[src/rtl/uart_frame_pkg.sv]
// Shared definitions for the UART command receiver and the frame transmitter:
// framing bytes, RX command codes and the TX state encoding.
package uart_frame_pkg;

  localparam logic [7:0] SOF_BYTE = 8'hA5;
  localparam logic [7:0] EOF_BYTE = 8'h5A;

  // Command codes recognised by the UART receiver
  localparam logic [7:0] RX_CMD_LOAD = 8'hAA;
  localparam logic [7:0] RX_CMD_SEND = 8'hBB;

  typedef enum logic [2:0] {
    IDLE,
    SEND_SOF,
    RD_REQ,
    RD_WAIT,
    SEND_PIX,
    SEND_CSUM,
    SEND_EOF,
    DONE
  } tx_state_t;

endpackage

[src/rtl/uart_tx_frame.sv]
// Reads the processed frame buffer and streams it into the UART TX FIFO as
// SOF, pixels in address order, 8-bit wrap-around checksum, EOF.
module uart_tx_frame
  import uart_frame_pkg::*;
#(
  parameter int DATA_WIDTH = 8,
  parameter int IMG_WIDTH  = 176,
  parameter int IMG_HEIGHT = 240,
  parameter int ADDR_WIDTH = $clog2(IMG_WIDTH*IMG_HEIGHT)
) (
  input  logic                  clk,
  input  logic                  reset,
  input  logic                  start,
  output logic                  fb_re,
  output logic [ADDR_WIDTH-1:0] fb_rAddr,
  input  logic [DATA_WIDTH-1:0] fb_rData,
  output logic                  tx_wr_en,
  output logic [DATA_WIDTH-1:0] tx_wdata,
  input  logic                  tx_full,
  output logic                  frame_tx_done,
  output logic                  busy
);

  localparam int NUM_PIXELS = IMG_WIDTH * IMG_HEIGHT;
  localparam logic [ADDR_WIDTH-1:0] LAST_ADDR = ADDR_WIDTH'(NUM_PIXELS - 1);

  tx_state_t             r_state;
  tx_state_t             w_nextState;
  logic [ADDR_WIDTH-1:0] r_pixelAddr;
  logic [DATA_WIDTH-1:0] r_checksum;
  logic [DATA_WIDTH-1:0] r_pixReg;
  logic                  w_isSend;
  logic                  w_accept;

  // A byte leaves only when a SEND_* state meets a non-full FIFO; stalls hold state.
  assign w_isSend = (r_state == SEND_SOF) || (r_state == SEND_PIX) ||
                    (r_state == SEND_CSUM) || (r_state == SEND_EOF);
  assign w_accept = w_isSend && !tx_full;
  assign fb_rAddr = r_pixelAddr;

  always_ff @(posedge clk) begin
    if (reset) r_state <= IDLE;
    else       r_state <= w_nextState;
  end

  always_ff @(posedge clk) begin
    if (reset) begin
      r_pixelAddr <= '0;
      r_checksum  <= '0;
      r_pixReg    <= '0;
    end else begin
      case (r_state)
        IDLE: begin
          if (start) begin
            r_pixelAddr <= '0;
            r_checksum  <= '0;
          end
        end
        RD_WAIT: r_pixReg <= fb_rData;
        SEND_PIX: begin
          // Address stops at the last pixel so it never reaches N
          if (w_accept) begin
            r_checksum <= r_checksum + r_pixReg;
            if (r_pixelAddr != LAST_ADDR) r_pixelAddr <= r_pixelAddr + ADDR_WIDTH'(1);
          end
        end
        default: ;
      endcase
    end
  end

  always_comb begin
    w_nextState   = r_state;
    fb_re         = 1'b0;
    tx_wr_en      = w_accept;
    tx_wdata      = '0;
    frame_tx_done = 1'b0;
    busy          = (r_state != IDLE);
    case (r_state)
      IDLE:     if (start) w_nextState = SEND_SOF;
      SEND_SOF: begin
        tx_wdata = DATA_WIDTH'(SOF_BYTE);
        if (w_accept) w_nextState = RD_REQ;
      end
      RD_REQ: begin
        fb_re       = 1'b1;
        w_nextState = RD_WAIT;
      end
      RD_WAIT:  w_nextState = SEND_PIX;
      SEND_PIX: begin
        tx_wdata = r_pixReg;
        if (w_accept) w_nextState = (r_pixelAddr == LAST_ADDR) ? SEND_CSUM : RD_REQ;
      end
      SEND_CSUM: begin
        tx_wdata = r_checksum;
        if (w_accept) w_nextState = SEND_EOF;
      end
      SEND_EOF: begin
        tx_wdata = DATA_WIDTH'(EOF_BYTE);
        if (w_accept) w_nextState = DONE;
      end
      DONE: begin
        frame_tx_done = 1'b1;
        w_nextState   = IDLE;
      end
      default: w_nextState = IDLE;
    endcase
  end

endmodule

[config.mk]
export PLATFORM = ihp-sg13g2
export DESIGN_NAME = uart_tx_frame
export DESIGN_NICKNAME = d
export VERILOG_FILES = /design/src/rtl/uart_frame_pkg.sv /design/src/rtl/uart_tx_frame.sv
export SDC_FILE = /design/constraint.sdc
export NUM_CORES = 1
export LEC_CHECK = 0
export BUFFER_PORTS_ARGS = -buffer_cell sg13g2_buf_2
export CAP_MARGIN = 20
export CORE_AREA = 18 18 104 107
export CTS_CLUSTER_SIZE = 8
export DETAILED_ROUTE_END_ITERATION = 8
export DIE_AREA = 0 0 122 125
export GPL_TIMING_DRIVEN = 1
export PLACE_DENSITY = 0.83
export REMOVE_ABC_BUFFERS = 1
export SLEW_MARGIN = 20
export SYNTH_ARGS = -nofsm -noshare
export SYNTH_HDL_FRONTEND = slang
export SYNTH_SLANG_ARGS = --single-unit
[constraint.sdc]
create_clock -name clk -period 2.3 [get_ports clk]
set_input_delay 0.345 -clock clk [delete_from_list [all_inputs] [get_ports clk]]
set_output_delay 0.345 -clock clk [all_outputs]
set_load 0.01 [all_outputs]
# --- Yosys cells after proc, flatten, opt, wreduce, memory -nomap -nowiden ---
# Cells that the tools add are included.
totals:
  register_bits: 35
  latchBits: 0
  ram_bits: 0
  rom_bits: 0
  inputBits: 12
  output_inout_bits: 28
  n_memories: 0
classes:
  add_sub_neg: 2
  n_mul: 0
  n_div: 0
  order_cmp: 0
  eq_ne: 15
  shift: 0
  mux: 17
  bitwise_logic: 0
  reduce_logical: 11
op_table:
  columns: ["op", "n"]
  rows:
  - ["2-to-1 mux 16 bit", 3]
  - ["case mux 16 bit (2 select lines)", 1]
  - ["case mux 8 bit (4 select lines)", 1]
  - ["case mux 3 bit (8 select lines)", 1]
  - ["2-to-1 mux 3 bit", 6]
  - ["adder 16 x 1 -> 16 bit (second input constant)", 1]
  - ["equality test 16 bit (second input constant)", 1]
  - ["2-to-1 mux 8 bit", 2]
  - ["inequality test 16 bit (second input constant)", 1]
  - ["case mux 8 bit (2 select lines)", 1]
  - ["equality test 3 bit (second input constant)", 4]
  - ["inequality test 2 bit (second input constant)", 5]
  - ["adder 8 bit", 1]
  - ["equality test 3 x 2 -> 1 bit (second input constant)", 2]
  - ["AND reduction 5 bit", 1]
  - ["AND reduction 4 bit", 1]
  - ["equality test 3 x 1 -> 1 bit (second input constant)", 1]
  - ["logical NOT 3 bit", 1]
  - ["logical OR 1 bit", 3]
  - ["AND reduction 3 bit", 1]
  - ["nonzero test 3 bit", 1]
  - ["2-to-1 mux 1 bit", 2]
  - ["inequality test 2 x 1 -> 1 bit (second input constant)", 1]
  - ["nonzero test 2 bit", 1]
  - ["2 further kinds", 2]

# --- Logic depth before layout (Yosys ltp) ---
# Gate-level depths: netlist of the first run.
depth:
  word_depth: 7
  ltp_mapped: 11
  depth_no_buf: 8

# --- Worst setup path after synthesis of the first run ---
# OpenSTA, ideal clock, no wires.
synth_timing:
  kind: "register to register"
  start: "register r_pixelAddr[2], in the netlist fb_rAddr[2]"
  end: "register r_pixelAddr[15], in the netlist fb_rAddr[15]"
  setup_time_ns: 0.118
  arrival_time_ns: 1.418
  required_time_ns: 2.182
  path_slack_ns: 0.764
  stages_incl_launch_ff: 9
  path_cell_list: "dfrbpq_1 > nand4_1 > nor3_2 > nand4_1 > nor2_2 > nand4_1 > a21o_1 > a21oi_1 > nor2_1"
synth_between:
  elab_chain_len: 4
synth_lines:
  columns: ["element", "line", "source"]
  rows:
  - ["start: declaration", "uart_tx_frame.sv:29", "logic [ADDR_WIDTH-1:0] r_pixelAddr;"]
  - ["start signal: assignment", "uart_tx_frame.sv:64", "if (r_pixelAddr != LAST_ADDR) r_pixelAddr <= r_pixelAddr + ADDR_WIDTH'(1);"]
  - ["adder 16 x 1 -> 16 bit", "uart_tx_frame.sv:64", null]
  - ["2-to-1 mux 16 bit", "uart_tx_frame.sv:64", null]
  - ["2-to-1 mux 16 bit", "uart_tx_frame.sv:62", "if (w_accept) begin"]
  - ["case mux 16 bit (2 select lines)", "uart_tx_frame.sv:52", "case (r_state)"]
# Parallel ways exist; a longest one is shown, timed or not. The select of a mux whose other input is x is not followed.
# A chain may end at the register's enable or synchronous reset.

# --- Final worst setup path of the first run ---
layout_timing:
  start: "register r_state[2]"
  end: "output port tx_wdata[0]"
layout_between:
  elab_chain_len: 2
layout_lines:
  columns: ["element", "line", "source"]
  rows:
  - ["start: declaration", "uart_tx_frame.sv:27", "tx_state_t r_state;"]
  - ["start signal: assignment", "uart_tx_frame.sv:43", "else r_state <= w_nextState;"]
  - ["equality test 3 bit or equality test 3 x 1 -> 1 bit (tied branches)", "uart_tx_frame.sv:79", "case (r_state)"]
  - ["case mux 8 bit (4 select lines) *", "uart_tx_frame.sv:79", null]
  - ["end: declaration", "uart_tx_frame.sv:18", "output logic [DATA_WIDTH-1:0] tx_wdata,"]
# Every way passes the cells marked *; elsewhere a longest branch is shown, timed or not.

==> results.toml, run 1 <==
[route]
vias = 2388
drc = 0
via_per_inst = 5.98
ant_nets = 0
wirelength_mm = 8.54
drt_iter0_markers = 153
wire_per_inst_um = 21.4
drtPass1Iterations = 4

[global_route]
grt_pass1_wl_mm = 13.9
gr-usage-metal2_pct = 19.7
grt_busiest_layer = "Metal2"
globalRoutemetal3Util_pct = 12.8
grt_pass1_vias = 2365
use_metal4_pct = 0
grt_max_degree = 9
grt-ovfl-total = 0
grt_util_all_layers_pct = 7.96
antenna_found_initial = 0

[setup_path]
crit_fanout = 8
worstSetupEndpointType = "output pin"
cp_data_required_time_ns = 1.96
critPathKind = "flip-flop to output pin"
worstPathArrival_ns = 1.48
setup.worst_path.start_class = "flip-flop"

[sta]
setup_viol_count_final = 0
skew_ns = 0.00686
relSlewSlack_pct = 82.6
period_needed_ns = 1.82
slew_viol_final = 0
hold_viol = 0
worst_pin_slew_ns = 0.436
rsz0062_at_grt = "false"
drv_fanout = 0
finalCritPeriodShare_pct = 79.2
setup_ws_ns = 0.478
finalSetupTns_ns = 0
clock.fmax_ghz = 0.549

[power_and_ir_drop]
power_density_nw_per_um2 = 293
vdd_drop_max_mv = 2.74
leakagePower_uw = 0.165

[layout]
drive_gt1_share_pct = 13.3
diodes = 0
area_growth_pct = 16.7
num-fill-cells = 416
fin_nets = 408
final_area_um2 = 5010

[synth]
synth.area.top_cells = "dfrbpq_1, nor2_1, a21oi_1, nand2_1, o21ai_1"
ys_warn_count = 1
ys_seq_elements = 35
ys_seq_area_share_pct = 40.0
syn_avg_cell_area_um2 = 13.9
synth_top_cell_by_area = "dfrbpq_1"
synthesis.area_um2 = 4290
synth-main-ff-cell = "dfrbpq_1"
synth_common_cells = "nor2_1, dfrbpq_1, nand2_1"
synth_cells = 308
synth_cell_type_count = 33
yosysMostFrequentCell = "nor2_1"
synth.top_cell.area_share_pct = 40.0

[floorplanning]
core_area_um2 = 7430
initial_utilization_pct = 57.7
tapCellCount = 0
design.die.area_um2 = 15300
fp.dieH_um = 125
die_w_um = 122
rows = 23
io_pins = 40

[clock_tree]
clkTransAtPathRegs_ns = 0.04
clockBufferDepth = 2
cts.repair.resized = 0
postCtsHoldBufs = 0
postCtsSetupBuffers = 0
clock_sinks = 35
cts_tree = "done"
clk_latency_ns = 0.23
root_buffer = "buf_4"
cts_buffers = 9
cts_max_level = 3

[placement]
portBuffers = 39
place_area_um2 = 4850
gp_congestion = 0.486
place_ws_ns = 0.460
dp_hpwl_mm = 6.68

[hold_path]
hp-class = "input port to flip-flop"

[run]
cap_viol_max_count = 0

[run_status]
status = "complete, no violations"
## state kept, by name, indices dropped and copies added (netlist names)
| name | count |
|---|---|
| fb_rAddr | 16 |
| r_checksum | 8 |
| r_pixReg | 8 |
| r_state | 3 |
## report_power, final
group / internal [µW] / switching [µW] / total (µW)
Combinational: 119 / 181 / 300
Clock: 150 / 145 / 294
Sequential: 850 / 21.1 / 871
## logic make-up after synthesis
logic type / after synthesis / synth area share [%]
AND/OR/NAND/NOR: 150 / 30.9
AO/OA/AOI/OAI: 88 / 20.8
flip-flops: 35 / 40.0
buffers and inverters: 27 / 5.67
XOR/XNOR: 6 / 2.03
multiplexers: 1 / 0.423
other: 1 / 0.169
## through the flow
| stage | power, µW | util, % | std cells | hold WS [ns] |
|---|---|---|---|---|
| 3_5_place_dp | 1180 | 65.3 | 385 | 0.339 |
| 6_report | 1470 | 67.4 | 399 | 0.292 |
| 2_1_floorplan | 1060 | - | 328 | 0.301 |
| 3_3_place_gp | 1170 | 65.3 | 385 | 0.322 |
| 4_1_cts | 1470 | 67.4 | 399 | 0.281 |
| 5_1_grt | 1530 | 67.4 | 399 | 0.281 |
## routing by layer
metal   wire length, µm  part of all wire, %
Metal5                0                    0
Metal4              316                  3.7
Metal2             4400                   51
Metal3             3830                   45
## critical path, cell delays in order, from the launching register on
cell      delay [ns]
dfrbpq_1        0.24
buf_1           0.15
buf_1           0.19
nor2b_1         0.32
a22oi_1         0.15
nor2_1          0.10
buf_2           0.11
## final timing paths
| path | cells after the start | slack, ns | from | endpoint |
|---|---|---|---|---|
| max | 6 | 0.48 | r_state[2] | tx_wdata[0] |
| min | 3 | 0.29 | fb_rData[0] | r_pixReg[0] |
| max reg2reg | 8 | 0.50 | fb_rAddr[2] | fb_rAddr[15] |
| min reg2reg | 2 | 0.35 | fb_rAddr[15] | fb_rAddr[15] |
## layout by cell type (no fill, tap or decap), types with 2 or more instances in the layout
cell type	netlist	routed
nor2_1	42	42
buf_2	3	39
dfrbpq_1	35	35
tiehi	1	35
nand2_1	33	33
a21oi_1	32	32
o21ai_1	24	24
inv_1	13	18
buf_1	7	18
a22oi_1	16	16
nor3_1	16	16
a21o_1	11	11
nor2b_1	10	10
and2_1	10	10
buf_4	0	9
nor4_1	7	7
nand3b_1	7	7
nand2b_1	5	5
nand4_1	5	5
xnor2_1	5	5
and3_1	4	4
a221oi_1	3	3
or4_1	3	3
a21oi_2	2	2
nand3_1	2	2
## area by class of cell
type | instances | area [µm²] | area share (%)
clock inverters | 5 | 27.2 | 0.544
flip-flops and latches | 35 | 1710 | 34.3
clock buffers | 9 | 131 | 2.61
tie cells | 35 | 254 | 5.07
inverters | 13 | 70.8 | 1.41
repair buffers | 57 | 484 | 9.68
multi-input cells | 245 | 2320 | 46.4
Note: power is estimated with default switching activity, not from simulation.
==> inputs of run 2 (changes only) <==
Settings changed: CORE_AREA 18 18 104 107 to 18 18 84 151, DIE_AREA 0 0 122 125 to 0 0 102 169, PLACE_DENSITY 0.83 to 0.76.
Clock period 2.3 ns to 1.67 ns, I/O delays scaled along.
==> run 2 against run 1 <==
  * First-iteration DRC count up 21%
  * Hold slack worse by 0.097 ns
  * Cell area up 2.5%
  * Total power up 39%
  * Combinational power up 43%
  * Sequential power up 38%
  * Cell count up 3.5%
==> results.toml, run 2 (synthesized netlist as in run 1, its figures left out) <==
[run_status]
status = "complete, no violations"

[layout]
drive_gt1_share_pct = 13.8
final_cell_mix = "nor2_1, buf_2, dfrbpq_1, tiehi, nand2_1"
multi_input_area_um2 = 2350
fin_nets = 422
largest_register_ffs = 16
num-fill-cells = 499
area_growth_pct = 19.6
final_common_cell = "nor2_1"
fin_util_pct = 60.7
diodes = 0
register_area_um2 = 1710

[setup_path]
setup.worst_path.start_class = "flip-flop"
r2r-end = "r_checksum[6]"
endpoint = "tx_wdata[6]"
slowest_delay_ns = 0.30
critPathLaunch = "r_state[0]"
path_delay_family = "simple AND/OR/NAND/NOR gates"
cp_cell_sequence = "buf_1 > nor2b_1 > nand2_1 > o21ai_1 > and2_1 > buf_2"
crit_fanout = 7
r2r_slack_ns = 0.14
cp_data_required_time_ns = 1.42
critical_path_depth = 6
cp_slowest_cell = "nor2b_1"
path_buf_inv = 2
worstPathArrival_ns = 1.30
worstSetupEndpointType = "output pin"
reg2regPathDepth = 9
regToRegStartpoint = "r_pixReg[0]"
critPathKind = "flip-flop to output pin"

[clock_tree]
cts_tree = "done"
postCtsHoldBufs = 0
clk_latency_ns = 0.23
cts_max_level = 3
clockBufferDepth = 2
clock_sinks = 35
root_buffer = "buf_4"
clkTransAtPathRegs_ns = 0.04
cts_buffers = 9

[sta]
skew_ns = 0.00570
worst_pin_slew_ns = 0.434
relSlewSlack_pct = 82.7
finalCritPeriodShare_pct = 92.6
slew_viol_final = 0
rsz0062_at_grt = "false"
drv_fanout = 0
hold_viol = 0
setup_viol_count_final = 0
clock.fmax_ghz = 0.647
period_needed_ns = 1.55

[power_and_ir_drop]
vdd_drop_max_mv = 2.76
swShare_pct = 24.2
p_int_uw = 1550
leakagePower_uw = 0.219
clockPowerShare_pct = 20.2
power_switching_uw = 494
power.total_uw = 2040
p_seq_share_pct = 58.8
pwr-share-comb_pct = 21.0
power_density_nw_per_um2 = 398

[placement]
portBuffers = 39
gp_congestion = 0.522
dp_hpwl_mm = 7.33

[route]
drc = 0
drtPass1Iterations = 4
wirelength_mm = 9.35
wire_per_inst_um = 22.6
drt_iter0_markers = 185
vias = 2488
ant_nets = 0
via_per_inst = 6.02

[floorplanning]
die_w_um = 102
initial_utilization_pct = 50.8
rows = 34
fp.dieH_um = 169
design.die.area_um2 = 17200
core_area_um2 = 8450
tapCellCount = 0
io_pins = 40

[global_route]
grt-ovfl-total = 0
grt_util_all_layers_pct = 7.99
grt_max_degree = 9
grt_pass1_vias = 2342
antenna_found_initial = 0
grt_pass1_wl_mm = 15.0

[hold_path]
hp-class = "input port to flip-flop"
min_from = "fb_rData[5]"

[run]
cap_viol_max_count = 0
==> run 2: stage by stage <==
stage	TNS (ns)	std cells	cell area (µm²)	hold WS [ns]	worst slack [ns]
final	0	413	5130	0.195	0.124
after floorplan	-0.0252	328	4360	0.301	-0.0252
after detailed placement	0	396	4930	0.328	0.0688
after global placement	0	396	4930	0.318	0.145
after global routing	0	413	5130	0.166	0.0196
after CTS	0	410	5090	0.178	0.0583
==> run 2: power by group through the flow <==
stage	sequential, µW	clock (µW)	combinational [µW]
floorplan	1230	0	238
global placement	1210	0	413
detailed placement	1210	0	420
CTS	1200	424	423
global route	1200	455	475
finish	1200	412	429
==> run 2: what timing repair did <==
action	in CTS	in global routing
setup buffers	0	3
gates resized for setup	0	3
setup endpoints to repair	0	9
endpoints found under the hold margin	0	0
==> run 2: final cells by class <==
class	instances	area share [%]
Multi-Input combinational cell	245	45.7
Inverter	13	1.38
Clock buffer	9	2.55
Tie cell	35	4.95
Clock inverter	5	0.530
Timing Repair Buffer	71	11.5
Sequential cell	35	33.4
==> run 2: metal layers <==
layer	vias up	wire (µm)	global-route usage [%]
Metal4	2	495	0.370
Metal1	1289	-	-
Metal3	102	3330	9.49
Metal2	1095	5520	24.3
Metal5	-	1	0
==> run 2: how the worst min path moves through the flow <==
stage	cells past startpoint	to
final	3	r_pixReg[5]
after global routing	3	r_pixReg[3]
after CTS	3	r_pixReg[3]
after detailed placement	2	fb_rAddr[15]
after global placement	2	fb_rAddr[15]
after floorplan	2	r_checksum[0]
==> run 2: tightest hold or removal path, cell delays in order <==
cell     delay [ns]
buf_2          0.06
nand2_1        0.03
a21oi_1        0.05
==> inputs of run 3 (changes only) <==
Settings changed: CORE_AREA 18 18 84 151 to 18 18 105 108, DIE_AREA 0 0 102 169 to 0 0 123 126, PLACE_DENSITY 0.76 to 0.81.
Clock period 1.67 ns to 1.65 ns, I/O delays scaled along.
==> run 3 against run 2 <==
  * Via count is 3.1% lower
  * Clock power rose by 1%
  * Die area decreased by 10%
  * Core utilization is 7.6 points higher
  * Clock skew increased by 0.0018 ns
  * Wire length fell by 7.5%
  * Global-route usage is 0.071 points higher
  * Setup slack better by 0.0085 ns
  * Largest cell class unchanged
  * Highest routed layer is now Metal4
==> results.toml, run 3 (synthesized netlist as in run 1, its figures left out) <==
[layout]
num-fill-cells = 429
drive_gt1_share_pct = 13.0
fin_nets = 424
area_growth_pct = 19.6
largest_register_ffs = 16
diodes = 0
final_common_cell = "nor2_1"
register_area_um2 = 1710
multi_input_area_um2 = 2330
final_cell_mix = "nor2_1, buf_2, dfrbpq_1, tiehi, buf_1"

[power_and_ir_drop]
swShare_pct = 23.9
pwr-share-comb_pct = 20.8
leakagePower_uw = 0.160
p_int_uw = 1570
p_seq_share_pct = 58.9
power_density_nw_per_um2 = 401
clockPowerShare_pct = 20.3
power_switching_uw = 491
vdd_drop_max_mv = 2.87

[setup_path]
regToRegStartpoint = "r_pixReg[0]"
path_buf_inv = 2
r2r_slack_ns = 0.14
path_delay_family = "simple AND/OR/NAND/NOR gates"
critPathKind = "flip-flop to output pin"
critPathLaunch = "r_state[0]"
cp_data_required_time_ns = 1.40
crit_fanout = 7
slowest_delay_ns = 0.27
setup.worst_path.start_class = "flip-flop"
worstSetupEndpointType = "output pin"
cp_cell_sequence = "buf_1 > nor2b_1 > nand2_1 > o21ai_1 > and2_1 > buf_2"
worstPathArrival_ns = 1.27
cp_slowest_cell = "nor2b_1"

[run_status]
status = "complete, no violations"

[sta]
relSlewSlack_pct = 87.5
skew_ns = 0.00750
hold_viol = 0
drv_fanout = 0
setup_viol_count_final = 0
finalSetupTns_ns = 0
slew_viol_final = 0
worst_pin_slew_ns = 0.313
clock.fmax_ghz = 0.659
finalCritPeriodShare_pct = 92.0
setup_ws_ns = 0.133
rsz0062_at_grt = "true"
period_needed_ns = 1.52

[clock_tree]
cts_tree = "done"
clockBufferDepth = 2
clkTransAtPathRegs_ns = 0.05
clk_latency_ns = 0.23
postCtsHoldBufs = 0
clock_sinks = 35
cts_buffers = 9
root_buffer = "buf_4"
cts_max_level = 3

[placement]
portBuffers = 39
gp_congestion = 0.491
place_ws_ns = 0.0796
dp_hpwl_mm = 6.61

[floorplanning]
io_pins = 40
design.die.area_um2 = 15500
die_w_um = 123
fp.dieH_um = 126
tapCellCount = 0
initial_utilization_pct = 57.1
core_area_um2 = 7510
rows = 23

[route]
drc = 0
wirelength_mm = 8.65
via_per_inst = 5.81
drtPass1Iterations = 4
ant_nets = 0
drt_iter0_markers = 156
wire_per_inst_um = 20.8
vias = 2412

[hold_path]
hp-class = "input port to flip-flop"
min_from = "fb_rData[7]"

[global_route]
grt_pass1_wl_mm = 14.5
grt-ovfl-total = 0
grt_util_all_layers_pct = 8.06
antenna_found_initial = 0
grt_pass1_vias = 2438
grt_max_degree = 9

[run]
cap_viol_max_count = 0
run 3: cell count changes in the layout (fill, tap and decap cells not counted):
cell / previous run / this run
nor2b_2: 2 / 1
nor4_2: 1 / 0
nor2b_1: 9 / 10
buf_2: 40 / 39
nor4_1: 6 / 7
buf_1: 31 / 34
run 3: timing repair:
item | in CTS | in global routing
endpoints found under the hold margin | 0 | 0
setup buffers | 0 | 4
gates resized for setup | 0 | 1
endpoints found under the setup margin | 0 | 6
run 3: cell type report:
type | count | area share, %
Clock buffer | 9 | 2.55
Tie cell | 35 | 4.95
Timing Repair Buffer | 73 | 11.7
Clock inverter | 5 | 0.531
Sequential cell | 35 | 33.4
Inverter | 13 | 1.38
Multi-Input combinational cell | 245 | 45.5
run 3: per-stage QoR:
| stage | utilization [%] | cell area (µm²) | hold WS [ns] | std cells | total power (µW) |
|---|---|---|---|---|---|
| finish | 68.3 | 5130 | 0.185 | 415 | 2060 |
| global route | 68.3 | 5130 | 0.159 | 415 | 2160 |
| CTS | 67.8 | 5090 | 0.176 | 411 | 2070 |
| detailed placement | 65.7 | 4940 | 0.323 | 397 | 1650 |
| global placement | 65.7 | 4940 | 0.324 | 397 | 1640 |
| floorplan | - | 4360 | 0.300 | 328 | 1480 |
run 3: worst min-delay path, stage by stage:
cell and delay, ns:
buf_2 0.06, nand2_1 0.03, a21oi_1 0.05
run 3: path summary, 6_finish.rpt:
| check | to | cells after the start |
|---|---|---|
| max | tx_wdata[1] | 6 |
| min | r_pixReg[7] | 3 |
| max reg2reg | r_checksum[7] | 9 |
| min reg2reg | fb_rAddr[5] | 2 |
run 3: layer usage:
| metal | share of wire (%) | GRT usage, % | wire [µm] | vias to the layer above |
|---|---|---|---|---|
| Metal3 | 44 | 12.9 | 3850 | 65 |
| Metal4 | 4.3 | 0 | 373 | 0 |
| Metal5 | 0 | 0 | 0 | - |
| Metal1 | - | - | - | 1290 |
| Metal2 | 51 | 20.4 | 4430 | 1057 |
run 3: power groups by stage:
stage	Sequential, µW	Clock [µW]	Combinational, µW
final	1210	417	428
after global placement	1230	0	417
after global routing	1210	465	480
after CTS	1210	428	426
after detailed placement	1230	0	424
after floorplan	1240	0	241
